File: src/rtl/mem_arbiter.sv
// Two-requester round-robin memory arbiter with byte/half/word lane steering.
// One access per cycle; responses return one cycle after grant, in grant order.
module mem_arbiter #(
    parameter int unsigned MEM_WORDS = 32768,
    parameter int unsigned AW        = 15
) (
    input  logic          clk,
    input  logic          rst,

    input  logic          r0_req,
    input  logic          r0_we,
    input  logic [31:0]   r0_addr,
    input  logic [1:0]    r0_size,
    input  logic          r0_unsigned,
    input  logic [31:0]   r0_wdata,
    output logic          r0_gnt,
    output logic          r0_rvalid,
    output logic          r0_err,
    output logic [31:0]   r0_rdata,

    input  logic          r1_req,
    input  logic          r1_we,
    input  logic [31:0]   r1_addr,
    input  logic [1:0]    r1_size,
    input  logic          r1_unsigned,
    input  logic [31:0]   r1_wdata,
    output logic          r1_gnt,
    output logic          r1_rvalid,
    output logic          r1_err,
    output logic [31:0]   r1_rdata,

    output logic          mem_en,
    output logic [3:0]    mem_be,
    output logic [AW-1:0] mem_addr,
    output logic [31:0]   mem_wdata,
    input  logic [31:0]   mem_rdata
);

    localparam logic [32:0] ByteLimit = 33'(MEM_WORDS) << 2;

    typedef struct packed {
        logic       valid;
        logic       owner;
        logic       we;
        logic [1:0] size;
        logic       uns;
        logic [1:0] off;
        logic       err;
    } resp_t;

    function automatic logic access_err(input logic [31:0] addr, input logic [1:0] size);
        logic e;
        e = 1'b0;
        case (size)
            2'd0:    e = 1'b0;
            2'd1:    e = addr[0];
            2'd2:    e = |addr[1:0];
            default: e = 1'b1;
        endcase
        if ({1'b0, addr} >= ByteLimit) begin
            e = 1'b1;
        end
        return e;
    endfunction

    function automatic logic [3:0] store_strobe(input logic [1:0] off, input logic [1:0] size);
        logic [3:0] be;
        case (size)
            2'd0:    be = 4'b0001 << off;
            2'd1:    be = 4'b0011 << off;
            default: be = 4'b1111;
        endcase
        return be;
    endfunction

    function automatic logic [31:0] store_lanes(input logic [31:0] wd, input logic [1:0] size);
        logic [31:0] d;
        case (size)
            2'd0:    d = {4{wd[7:0]}};
            2'd1:    d = {2{wd[15:0]}};
            default: d = wd;
        endcase
        return d;
    endfunction

    function automatic logic [31:0] load_extend(input logic [31:0] lane, input logic [1:0] size,
                                                input logic uns);
        logic [31:0] d;
        case (size)
            2'd0:    d = uns ? {24'd0, lane[7:0]} : {{24{lane[7]}}, lane[7:0]};
            2'd1:    d = uns ? {16'd0, lane[15:0]} : {{16{lane[15]}}, lane[15:0]};
            default: d = lane;
        endcase
        return d;
    endfunction

    // last_gnt_q: 0 = r0 granted most recently, 1 = r1.
    logic        last_gnt_q, last_gnt_d;
    resp_t       resp_q, resp_d;

    logic        gnt0, gnt1, any_gnt;
    logic        sel_we, sel_uns, sel_err, issue;
    logic [31:0] sel_addr, sel_wdata;
    logic [1:0]  sel_size;
    logic [31:0] rd_lane, resp_data;

    always_comb begin
        gnt0 = 1'b0;
        gnt1 = 1'b0;
        if (!rst) begin
            if (r0_req && (!r1_req || last_gnt_q)) begin
                gnt0 = 1'b1;
            end else if (r1_req) begin
                gnt1 = 1'b1;
            end
        end
    end

    assign any_gnt = gnt0 | gnt1;
    assign r0_gnt  = gnt0;
    assign r1_gnt  = gnt1;

    always_comb begin
        sel_we    = gnt1 ? r1_we       : r0_we;
        sel_uns   = gnt1 ? r1_unsigned : r0_unsigned;
        sel_addr  = gnt1 ? r1_addr     : r0_addr;
        sel_size  = gnt1 ? r1_size     : r0_size;
        sel_wdata = gnt1 ? r1_wdata    : r0_wdata;
        sel_err   = access_err(sel_addr, sel_size);
        issue     = any_gnt && !sel_err;
    end

    always_comb begin
        mem_en    = issue;
        mem_addr  = issue ? sel_addr[AW+1:2] : '0;
        mem_be    = (issue && sel_we) ? store_strobe(sel_addr[1:0], sel_size) : 4'b0000;
        mem_wdata = (issue && sel_we) ? store_lanes(sel_wdata, sel_size) : 32'd0;
    end

    always_comb begin
        last_gnt_d   = any_gnt ? gnt1 : last_gnt_q;
        resp_d       = '0;
        resp_d.valid = any_gnt;
        resp_d.owner = gnt1;
        resp_d.we    = sel_we;
        resp_d.size  = sel_size;
        resp_d.uns   = sel_uns;
        resp_d.off   = sel_addr[1:0];
        resp_d.err   = sel_err;
    end

    always_ff @(posedge clk or posedge rst) begin
        if (rst) begin
            last_gnt_q <= 1'b1;
            resp_q     <= '0;
        end else begin
            last_gnt_q <= last_gnt_d;
            resp_q     <= resp_d;
        end
    end

    // Stores and rejected accesses answer with zero data.
    always_comb begin
        rd_lane   = mem_rdata >> {resp_q.off, 3'b000};
        resp_data = (resp_q.err || resp_q.we) ? 32'd0
                                              : load_extend(rd_lane, resp_q.size, resp_q.uns);
        r0_rvalid = resp_q.valid && !resp_q.owner;
        r1_rvalid = resp_q.valid && resp_q.owner;
        r0_err    = r0_rvalid && resp_q.err;
        r1_err    = r1_rvalid && resp_q.err;
        r0_rdata  = r0_rvalid ? resp_data : 32'd0;
        r1_rdata  = r1_rvalid ? resp_data : 32'd0;
    end

endmodule

File: config.mk
export PLATFORM = ihp-sg13g2
export DESIGN_NAME = mem_arbiter
export DESIGN_NICKNAME = d
export VERILOG_FILES = /design/src/rtl/mem_arbiter.sv
export SDC_FILE = /design/constraint.sdc
export NUM_CORES = 1
export LEC_CHECK = 0
export BUFFER_PORTS_ARGS = -buffer_cell sg13g2_buf_2
export CAP_MARGIN = 5
export CORE_ASPECT_RATIO = 0.6
export CORE_MARGIN = 20
export CORE_UTILIZATION = 46
export DETAILED_ROUTE_END_ITERATION = 12
export PLACE_DENSITY_LB_ADDON = 0.05
export SETUP_SLACK_MARGIN = 0.3
export SLEW_MARGIN = 15
export SYNTH_ARGS = -nofsm -noshare
export SYNTH_HDL_FRONTEND = slang
export SYNTH_SLANG_ARGS = --single-unit
File: constraint.sdc
create_clock -name clk -period 3.89 [get_ports clk]
set_input_delay 0.9725 -clock clk [delete_from_list [all_inputs] [get_ports clk]]
set_output_delay 0.9725 -clock clk [all_outputs]
set_load 0.05 [all_outputs]
### Yosys cells after proc, flatten, opt, wreduce, memory -nomap -nowiden

Cells that the tools add are included.

| storage, ports and cells | value |
|---|---|
| register bits | 10 |
| output and inout bits | 122 |
| word-level logic and storage cells | 54 |

| cells by class | value |
|---|---|
| order comparisons | 1 |
| equal/unequal tests | 3 |
| shift-type cells | 3 |
| muxes and demuxes | 23 |
| bitwise operators | 1 |
| reductions and logical operators | 15 |

Operators with widths:

| cell | number |
|---|---|
| $mux W32 | 8 |
| $pmux W32 S2 | 2 |
| $ge A32 B18 Y1 const B | 1 |
| $shr A32 B5 Y32 | 1 |
| $mux W15 | 1 |
| $mux W1 | 8 |
| $pmux W4 S2 | 1 |
| $logic_and A1 B1 Y1 | 7 |
| $eq A2 B1 Y1 const B | 2 |
| $logic_not A2 Y1 | 2 |
| $mux W4 | 1 |
| $shl A1 B2 Y4 const A | 1 |
| $shl A2 B2 Y4 const A | 1 |
| $logic_not A1 Y1 | 3 |
| $pmux W1 S3 | 1 |
| $eq A2 B2 Y1 const B | 1 |
| $logic_or A1 B1 Y1 | 2 |
| $mux W2 | 1 |
| $reduce_or A2 Y1 | 1 |
| $or A1 B1 Y1 | 1 |

### Depth between registers and ports, before layout

Gate-level depths: netlist (run 1).

| depth | value |
|---|---|
| depth after elaboration | 13 |
| mapped depth | 9 |
| gate-level depth less buffers | 7 |

### Worst setup path before layout (run 1)

Ideal clock, no wire load.

| path | value |
|---|---|
| path kind | input to output |
| start | input r1_req |
| end | output mem_wdata[10] |
| arrival | 2153 ps |
| required time | 2918 ps |
| path slack | 765 ps |
| cell stages on the path | 7 |
| buffers on the path | 2 |
| cells stage by stage | nor2b_2 nand2_2 buf_8 nor4_2 o21ai_1 buf_4 nor3_1 |

| between the ends | value |
|---|---|
| longest elaborated chain between the ends | 13 |

Ends and longest elaborated chain:

| what | RTL line | RTL |
|---|---|---|
| from (decl) | 21 | `input logic r1_req,` |
| parallel branches: the longest is 12 deep, another holds $ge A32 B18 Y1 | - |  |
| $mux W32 * | 137 | `mem_wdata = (issue && sel_we) ? store_lanes(sel_wdata, sel_size) : 32'd0;` |
| to (decl) | 35 | `output logic [31:0] mem_wdata,` |

Every way passes the cells marked *.

### Worst setup path in the final report (run 1)

| path | value |
|---|---|
| start | input r1_req |
| end | output mem_wdata[22] |

The elaborated chain is that of the path after synthesis.

==> impl_metrics.env, run 1 <==
export IMPL_outcome="complete, no violations"
export IMPL_final_cell_count_no_fill=798
export IMPL_ant_nets=0
export IMPL_pin_count=294
export IMPL_insertion_delay_ps=120
export IMPL_drv_fanout=0
export IMPL_avgRoutedWirePerCell_um=28.37
export IMPL_ys_seq_area_share_pct=9.193
export IMPL_fillers=572
export IMPL_fin_crit_ps=3480
export IMPL_vias=4449
export IMPL_worstPathArrival_ps=2510
export IMPL_path_class="in2out"
export IMPL_syn_to_final_growth_pct=49.71
export IMPL_cts_buffers=3
export IMPL_maxCapViolCount=0
export IMPL_setup_viol=0
export IMPL_critPathMaxFanout=8
export IMPL_hold_path_class="reg2reg"
export IMPL_synthDominantCellAreaShare_pct=14.64
export IMPL_p_total_mw=0.5009
export IMPL_taps=0
export IMPL_grt_pass1_vias=4469
export IMPL_final_layout_size_suffix_gt1_share_pct=41.23
export IMPL_max_slew_margin_pct=86.16
export IMPL_ys_types=35
export IMPL_cp_end_kind="primary output"
export IMPL_leakage_nw=246.0
export IMPL_grtUsageTotal_pct=12.70
export IMPL_setup_slack_ps=409.5
export IMPL_drt_iter0_drc=244
export IMPL_worst_pin_slew_ps=347.0
export IMPL_ir_worst_vdd_mv=1.372
export IMPL_die_x_um=179.0
export IMPL_postCtsHoldBufs=0
export IMPL_ys_warn_count=1
export IMPL_place_area_mm2=0.007838
export IMPL_layout_commonest_cell="buf_2"
export IMPL_syn_inst=489
export IMPL_grt_setup_unrepaired="false"
export IMPL_synth_seq_cells=10
export IMPL_cp_required_ps=2920
export IMPL_wirelength_mm=22.64
export IMPL_metal2_length_mm=10.07
export IMPL_maxSlewViolCount=0
export IMPL_route_detailed_vias_per_inst=5.575
export IMPL_clockRootBuffer="buf_8"
export IMPL_gp_congestion=0.6319
export IMPL_clockBufferDepth=2
export IMPL_netlist_top_cell_by_area="mux2_1"
export IMPL_grt_pass1_wl_mm=31.70
export IMPL_hpwlAfterDp_mm=20.21
export IMPL_layout_common_cells="buf_2, nor2_1, a21oi_1"
export IMPL_dp_cells=788
export IMPL_finalHoldViolations=0
export IMPL_cts_sinks=10
export IMPL_dr_wl_metal3_mm=11.60
export IMPL_first_pass_iters=4
export IMPL_synth_area_leaders="mux2_1, nor2_1, a21oi_1, dfrbpq_1, nand2_1"
export IMPL_num_rows=21
export IMPL_start_kind="input port"
export IMPL_metal4RoutedLength_um=971
export IMPL_core_region_area_mm2=0.01101
export IMPL_antenna_found_initial=0
export IMPL_postSynthAreaPerCell_um2=10.90
export IMPL_path_clk_slew_ps=20
export IMPL_stdcell_area_mm2=0.007978
export IMPL_start_util_pct=48.39
export IMPL_cts_tree="done"
export IMPL_htree_num_levels=1
export IMPL_clock_skew_ps=0.4203
export IMPL_drc=0
export IMPL_fin_tns_setup_ps=0
export IMPL_min_period_over_period_pct=89.47
export IMPL_grt_max_degree=9
export IMPL_netlist_area_mm2=0.005329
export IMPL_io_buffers=293
export IMPL_die_height_um=123.4
export IMPL_dieArea_mm2=0.02208
export IMPL_powerDensity_mw_per_mm2=62.79
export IMPL_grt_overflow_total=0
export IMPL_post_place_ws_ps=275.9
export IMPL_synth_nets=661
export IMPL_max_freq_mhz=287.3
export IMPL_nNetsFinal=972
export IMPL_antennaDiodeCount=0
[through the flow]
stage	util (%)	hold WS [ps]
after global placement	71.18	311.6
final	72.45	338.5
after detailed placement	71.18	328.0
after floorplan	-	291.9
after global routing	72.45	355.5
after CTS	71.96	335.0
[cells by family after synthesis]
| family | synth area share, % |
|---|---|
| DFF | 9.193 |
| muxes | 15.02 |
| AOI/OAI and AO/OA | 19.75 |
| buffers and inverters | 11.10 |
| and+or+nand+nor | 44.94 |
[where the power goes]
group	internal [mW]	switching [mW]
logic	0.126	0.142
clock network	0.0567	0.0248
registers	0.146	0.00514
[flip-flops by register name, summed over array words and instances, names as in the netlist]
| signal | count |
|---|---|
| last_gnt_q | 1 |
| resp_q | 9 |
[cell usage after synthesis]
library cell and n:
a22oi_1 1, nor4_2 3, nor4_1 6, nand2b_2 1, or3_1 1, and3_1 2, a21o_1 1, inv_1 10
and2_1 12, nand3_1 19, buf_16 2, buf_1 21, nand2_2 1, a21oi_2 1, nand2_1 48, buf_2 12
nor2_1 93, nand3b_1 2, buf_8 4, a21oi_1 74, a221oi_1 8, or2_1 11, nor3_2 18, buf_4 4
inv_8 1, nand4_1 1, mux2_1 43, nor2b_2 1, nor2b_1 28, inv_2 2, nor3_1 10, nand2b_1 12
mux2_2 1, o21ai_1 25, dfrbpq_1 10
[metal layers]
metal   vias up  share of wire [%]  GRT usage [%]
Metal1     2283                  -              -
Metal2     2004                 44          26.89
Metal3      162                 51          23.41
Metal4        0                4.3         0.8052
Metal5        -                  0              0
[layout make-up]
class	count	area (um2)	share of cell area, %
multi-input combinational	423	4248	53.24
inverter	13	87.09	1.092
sequential	10	489.9	6.141
clock buffer	3	70.76	0.8870
timing repair buffer	349	3083	38.64
[final timing paths]
| kind | slack [ps] | cells past startpoint | start | endpoint |
|---|---|---|---|---|
| min in group asynchronous | 1170 | 2 | rst | last_gnt_q |
| max in group asynchronous | 2470 | 3 | rst | resp_q[1] |
| max | 410 | 12 | r1_req | mem_wdata[22] |
| max reg2reg | 2490 | 8 | last_gnt_q | resp_q[3] |
| min | 340 | 1 | last_gnt_q | last_gnt_q |
| min reg2reg | 340 | 1 | last_gnt_q | last_gnt_q |
[critical path, stage by stage]
cell     delay, ps
buf_2           70
nor2b_2        170
nand2_2         90
buf_4          110
inv_8           30
buf_1          170
buf_2          170
buf_1          180
mux2_1         240
nor2_1         100
nor3_2          60
buf_2          140
[repair_timing]
item / 4_1_cts / 5_1_grt
endpoints found under the setup margin: 5 / 15
setup buffers: 1 / 6
pin swaps: 1 / 1
resized for setup: 0 / 2
Note: power is estimated with default switching activity, not from simulation.
==> run 2, diff against run 1 <==
--- a/config.mk
+++ b/config.mk
@@ -11,6 +11,7 @@
 export CORE_MARGIN = 20
 export CORE_UTILIZATION = 46
 export DETAILED_ROUTE_END_ITERATION = 12
+export GPL_ROUTABILITY_DRIVEN = 0
 export PLACE_DENSITY_LB_ADDON = 0.05
 export SETUP_SLACK_MARGIN = 0.3
 export SLEW_MARGIN = 15
==> constraint.sdc (replaced) <==
create_clock -name clk -period 3.89 [get_ports clk]
set_input_delay 0.1945 -clock clk [delete_from_list [all_inputs] [get_ports clk]]
set_output_delay 0.1945 -clock clk [all_outputs]
set_load 0.05 [all_outputs]
==> run 2 against run 1 <==
Net effect:
- routed wire length is 0.53% higher
- total power decreased by 0.20%
- global-route usage is 0.29 points higher
- design area is 0.86% lower
- die area did not move
- non-clock buffer count shrank 7
- first-iteration DRC count shrank 23%
- maximum frequency rose by 47%
- worst setup slack improved by 1100 ps
- critical path type is now reg2out
- critical endpoint is now mem_wdata[20]
==> impl_metrics.env, run 2 (same netlist as run 1, synthesis figures left out) <==
export IMPL_grt_max_degree=9
export IMPL_grt_pass1_wl_mm=32.65
export IMPL_dp_cells=788
export IMPL_min_path_cells=3
export IMPL_min_period_over_period_pct=60.73
export IMPL_setup_viol=0
export IMPL_p_total_mw=0.4999
export IMPL_drc=0
export IMPL_r2r_start="last_gnt_q"
export IMPL_antenna_found_initial=0
export IMPL_io_buffers=293
export IMPL_hpwlAfterDp_mm=20.54
export IMPL_clockBufferDepth=2
export IMPL_powerDensity_mw_per_mm2=63.21
export IMPL_maxSlewViolCount=0
export IMPL_rr_worst_depth=5
export IMPL_max_slew_margin_pct=83.93
export IMPL_hold_path_class="in2reg"
export IMPL_rrSetupSlack_ps=2850
export IMPL_ir_worst_vdd_mv=2.089
export IMPL_vias=4450
export IMPL_min_delay_start="r1_we"
export IMPL_whs_ps=257.2
export IMPL_dieArea_mm2=0.02208
export IMPL_fin_crit_ps=2362
export IMPL_syn_to_final_growth_pct=48.42
export IMPL_path_class="reg2out"
export IMPL_final_cell_count_no_fill=791
export IMPL_antennaDiodeCount=0
export IMPL_grt_pass1_vias=4502
export IMPL_layout_commonest_cell="buf_2"
export IMPL_num_rows=21
export IMPL_taps=0
export IMPL_cts_buffers=3
export IMPL_start_util_pct=48.39
export IMPL_layout_common_cells="buf_2, nor2_1, a21oi_1"
export IMPL_htree_num_levels=1
export IMPL_cts_tree="done"
export IMPL_worstPathArrival_ps=2170
export IMPL_grtUsageTotal_pct=12.99
export IMPL_avgRoutedWirePerCell_um=28.78
export IMPL_leakage_nw=246.7
export IMPL_cp_required_ps=3700
export IMPL_path_clk_slew_ps=20
export IMPL_die_height_um=123.4
export IMPL_cp_end_kind="primary output"
export IMPL_cts_setup_buffers=0
export IMPL_grt_setup_unrepaired="false"
export IMPL_final_layout_size_suffix_gt1_share_pct=41.09
export IMPL_max_freq_mhz=423.3
export IMPL_critPathMaxFanout=8
export IMPL_start_kind="flop"
export IMPL_fin_tns_setup_ps=0
export IMPL_grt_overflow_total=0
export IMPL_insertion_delay_ps=120
export IMPL_worst_pin_slew_ps=403.0
export IMPL_largest_reg_flops=9
export IMPL_regMostFlops="resp_q"
export IMPL_post_place_ws_ps=1584
export IMPL_clockRootBuffer="buf_8"
export IMPL_finalHoldViolations=0
export IMPL_route_detailed_vias_per_inst=5.626
export IMPL_cts_sinks=10
export IMPL_drt_iter0_drc=189
export IMPL_r2r_end="resp_q[0]"
export IMPL_maxCapViolCount=0
export IMPL_die_x_um=179.0
export IMPL_first_pass_iters=4
export IMPL_outcome="complete, no violations"
export IMPL_ant_nets=0
export IMPL_holdPathEnd="resp_q[6]"
export IMPL_core_region_area_mm2=0.01101
export IMPL_pin_count=294
export IMPL_reg_top3="resp_q x9, last_gnt_q x1"
export IMPL_setup_slack_ps=1528
export IMPL_drv_fanout=0
export IMPL_clock_skew_ps=0.4868
export IMPL_postCtsHoldBufs=0
export IMPL_wirelength_mm=22.76
export IMPL_nNetsFinal=965
export IMPL_cts_resized=0
run 2: worst max path at each step:
stage | start | to
2_1_floorplan | last_gnt_q | mem_wdata[10]
6_report | last_gnt_q | mem_wdata[20]
5_1_grt | last_gnt_q | mem_wdata[20]
4_1_cts | last_gnt_q | mem_wdata[20]
3_5_place_dp | r1_req | mem_wdata[20]
3_3_place_gp | r1_req | mem_wdata[20]
run 2: metal layers:
layer | vias to the layer above | routed length, um | global-route usage [%] | share of wire (%)
Metal1 | 2273 | - | - | -
Metal2 | 2023 | 10190 | 27.54 | 45
Metal3 | 148 | 11760 | 24.10 | 52
Metal4 | 6 | 800 | 0.6039 | 3.5
Metal5 | - | 7 | 0 | 0.031
run 2: per-stage QoR:
| stage | utilization, % | instance area (um2) |
|---|---|---|
| final | 71.82 | 7909 |
| after floorplan | - | 5329 |
| after global routing | 71.82 | 7909 |
| after global placement | 71.18 | 7838 |
| after CTS | 71.82 | 7909 |
| after detailed placement | 71.18 | 7838 |
run 2: area by class of cell:
class | instances | area (um2)
repair buffers | 342 | 3014
fillers | 593 | 3103
clock buffers | 3 | 70.76
inverters | 13 | 87.09
flip-flops and latches | 10 | 489.9
multi-input cells | 423 | 4248
run 2: power by group:
group	switching [mW]	total (mW)	internal (mW)
sequential	0.00472	0.151	0.146
clock	0.0257	0.0825	0.0567
combinational	0.142	0.267	0.124
total	0.173	0.500	0.327
run 2: critical path, stage by stage (launching register included):
cell	delay, ps
dfrbpq_1	210
nand2b_2	130
nand2_2	110
inv_8	40
buf_1	130
buf_1	200
buf_1	230
buf_1	230
buf_1	250
mux2_1	210
nor2_1	90
nor3_2	50
buf_2	150
==> run 3, diff against run 2 <==
--- a/config.mk
+++ b/config.mk
@@ -9,7 +9,7 @@
 export CAP_MARGIN = 5
 export CORE_ASPECT_RATIO = 0.6
 export CORE_MARGIN = 20
-export CORE_UTILIZATION = 46
+export CORE_UTILIZATION = 43
 export DETAILED_ROUTE_END_ITERATION = 12
 export GPL_ROUTABILITY_DRIVEN = 0
 export PLACE_DENSITY_LB_ADDON = 0.05
==> constraint.sdc (replaced) <==
create_clock -name clk -period 2.35 [get_ports clk]
set_input_delay 0.1175 -clock clk [delete_from_list [all_inputs] [get_ports clk]]
set_output_delay 0.1175 -clock clk [all_outputs]
set_load 0.05 [all_outputs]
==> run 3 against run 2 <==
Net effect:
- via count is 0.58% lower
- routed wire length hardly changed
- non-clock buffer count is 3 higher
- critical path depth is 2 lower
- highest routed layer unchanged
==> impl_metrics.env, run 3 (same netlist as run 1, synthesis figures left out) <==
export IMPL_critPathMaxFanout=8
export IMPL_crit_start="last_gnt_q"
export IMPL_metal4RoutedLength_um=604
export IMPL_postCtsHoldBufs=0
export IMPL_route_detailed_vias_per_inst=5.572
export IMPL_start_util_pct=44.65
export IMPL_clock_power_share_pct=16.2
export IMPL_r2r_end="resp_q[3]"
export IMPL_antennaDiodeCount=0
export IMPL_post_place_ws_ps=522.3
export IMPL_vias=4424
export IMPL_dp_cells=787
export IMPL_ir_worst_vdd_mv=3.905
export IMPL_largest_reg_flops=9
export IMPL_path_class="reg2out"
export IMPL_setup_viol=0
export IMPL_final_util_pct=66.51
export IMPL_rr_worst_depth=7
export IMPL_core_region_area_mm2=0.01194
export IMPL_hpwlAfterDp_mm=20.46
export IMPL_powerDensity_mw_per_mm2=103.4
export IMPL_die_height_um=126.2
export IMPL_final_layout_size_suffix_gt1_share_pct=41.44
export IMPL_final_cell_count_no_fill=794
export IMPL_syn_to_final_growth_pct=48.96
export IMPL_grt_max_degree=9
export IMPL_cp_required_ps=2230
export IMPL_power_internal_mw=0.5413
export IMPL_cp_end_kind="primary output"
export IMPL_io_buffers=293
export IMPL_maxSlewViolCount=0
export IMPL_htree_num_levels=1
export IMPL_cp_endpoint="mem_wdata[19]"
export IMPL_dieArea_mm2=0.02319
export IMPL_layout_common_cells="buf_2, nor2_1, a21oi_1"
export IMPL_dr_wl_metal3_mm=12.48
export IMPL_taps=0
export IMPL_grt_overflow_total=0
export IMPL_first_pass_iters=4
export IMPL_clockBufferDepth=2
export IMPL_hold_path_class="in2reg"
export IMPL_clock_skew_ps=0.6256
export IMPL_fin_tns_setup_ps=0
export IMPL_reg_top3="resp_q x9, last_gnt_q x1"
export IMPL_min_period_over_period_pct=80.68
export IMPL_grt_setup_unrepaired="false"
export IMPL_antenna_found_initial=0
export IMPL_start_kind="flop"
export IMPL_finalHoldViolations=0
export IMPL_num_rows=22
export IMPL_insertion_delay_ps=120
export IMPL_drv_fanout=0
export IMPL_ant_nets=0
export IMPL_rrSetupSlack_ps=870
export IMPL_setup_slack_ps=454.0
export IMPL_leakage_nw=295.9
export IMPL_avgRoutedWirePerCell_um=28.68
export IMPL_wirelength_mm=22.78
export IMPL_worstPathArrival_ps=1780
export IMPL_p_sw_share_pct=34.00
export IMPL_maxCapViolCount=0
export IMPL_grt_pass1_vias=4647
export IMPL_path_clk_slew_ps=20
export IMPL_max_freq_mhz=527.4
export IMPL_share_seq_of_total_power_pct=30.6
export IMPL_drt_iter0_drc=205
export IMPL_cts_tree="done"
export IMPL_layout_commonest_cell="buf_2"
export IMPL_grt_pass1_wl_mm=32.71
export IMPL_combPwrFrac_pct=53.2
export IMPL_worst_pin_slew_ps=323.7
export IMPL_cts_buffers=3
export IMPL_cts_sinks=10
export IMPL_grtUsageTotal_pct=12.51
export IMPL_regMostFlops="resp_q"
export IMPL_drc=0
export IMPL_pin_count=294
export IMPL_p_sw_mw=0.2790
export IMPL_die_x_um=183.7
export IMPL_fin_crit_ps=1896
export IMPL_clockRootBuffer="buf_8"
export IMPL_outcome="complete, no violations"
export IMPL_max_slew_margin_pct=87.09
export IMPL_metal2_length_mm=9.675
export IMPL_nNetsFinal=968
export IMPL_r2r_start="last_gnt_q"
[run 3: through the flow]
stage / power (mW) / hold WS, ps / area (um2)
after global routing: 0.8650 / 191.3 / 7938
after floorplan: 0.5159 / 226.2 / 5329
after CTS: 0.8142 / 176.8 / 7907
after global placement: 0.6682 / 314.5 / 7836
after detailed placement: 0.6780 / 309.3 / 7836
final: 0.8205 / 187.0 / 7938
[run 3: power by group through the flow]
stage	registers (mW)	clock network [mW]	logic (mW)
after CTS	0.251	0.136	0.428
after detailed placement	0.252	0	0.426
final	0.251	0.133	0.436
after global placement	0.252	0	0.416
after global routing	0.252	0.142	0.471
after floorplan	0.248	0	0.268
[run 3: layout make-up]
cell class,count,area (um2)
Multi-Input combinational cell,423,4248
Fill cell,694,3997
Timing Repair Buffer,345,3043
Sequential cell,10,489.9
Inverter,13,87.09
Clock buffer,3,70.76
[run 3: what timing repair did]
| item | CTS | global route |
|---|---|---|
| endpoints found under the setup margin | 0 | 6 |
| resized for setup | 0 | 1 |
| setup buffers | 0 | 4 |
[run 3: worst max-delay path: stages, from the launching register on]
cell and delay [ps]:
dfrbpq_1 210, nand2b_2 140, nand2_2 170, inv_8 70
buf_1 190, buf_1 190, buf_2 170, mux2_1 240
nor2_1 90, nor3_2 50, buf_2 140
[run 3: per-layer routing]
layer	share of wire (%)	GRT usage, %	vias up
Metal4	2.7	0	2
Metal2	42	25.06	2004
Metal5	0.048	0	-
Metal1	-	-	2280
Metal3	55	24.82	138
[run 3: worst min path at each step]
stage	slack, ps	start	depth (start not counted)	endpoint
after floorplan	230	r1_we	2	resp_q[6]
after global placement	310	r1_we	3	resp_q[6]
after detailed placement	310	r1_we	3	resp_q[6]
after CTS	180	r1_we	3	resp_q[6]
after global routing	190	r0_unsigned	2	resp_q[3]
final	190	r1_we	3	resp_q[6]
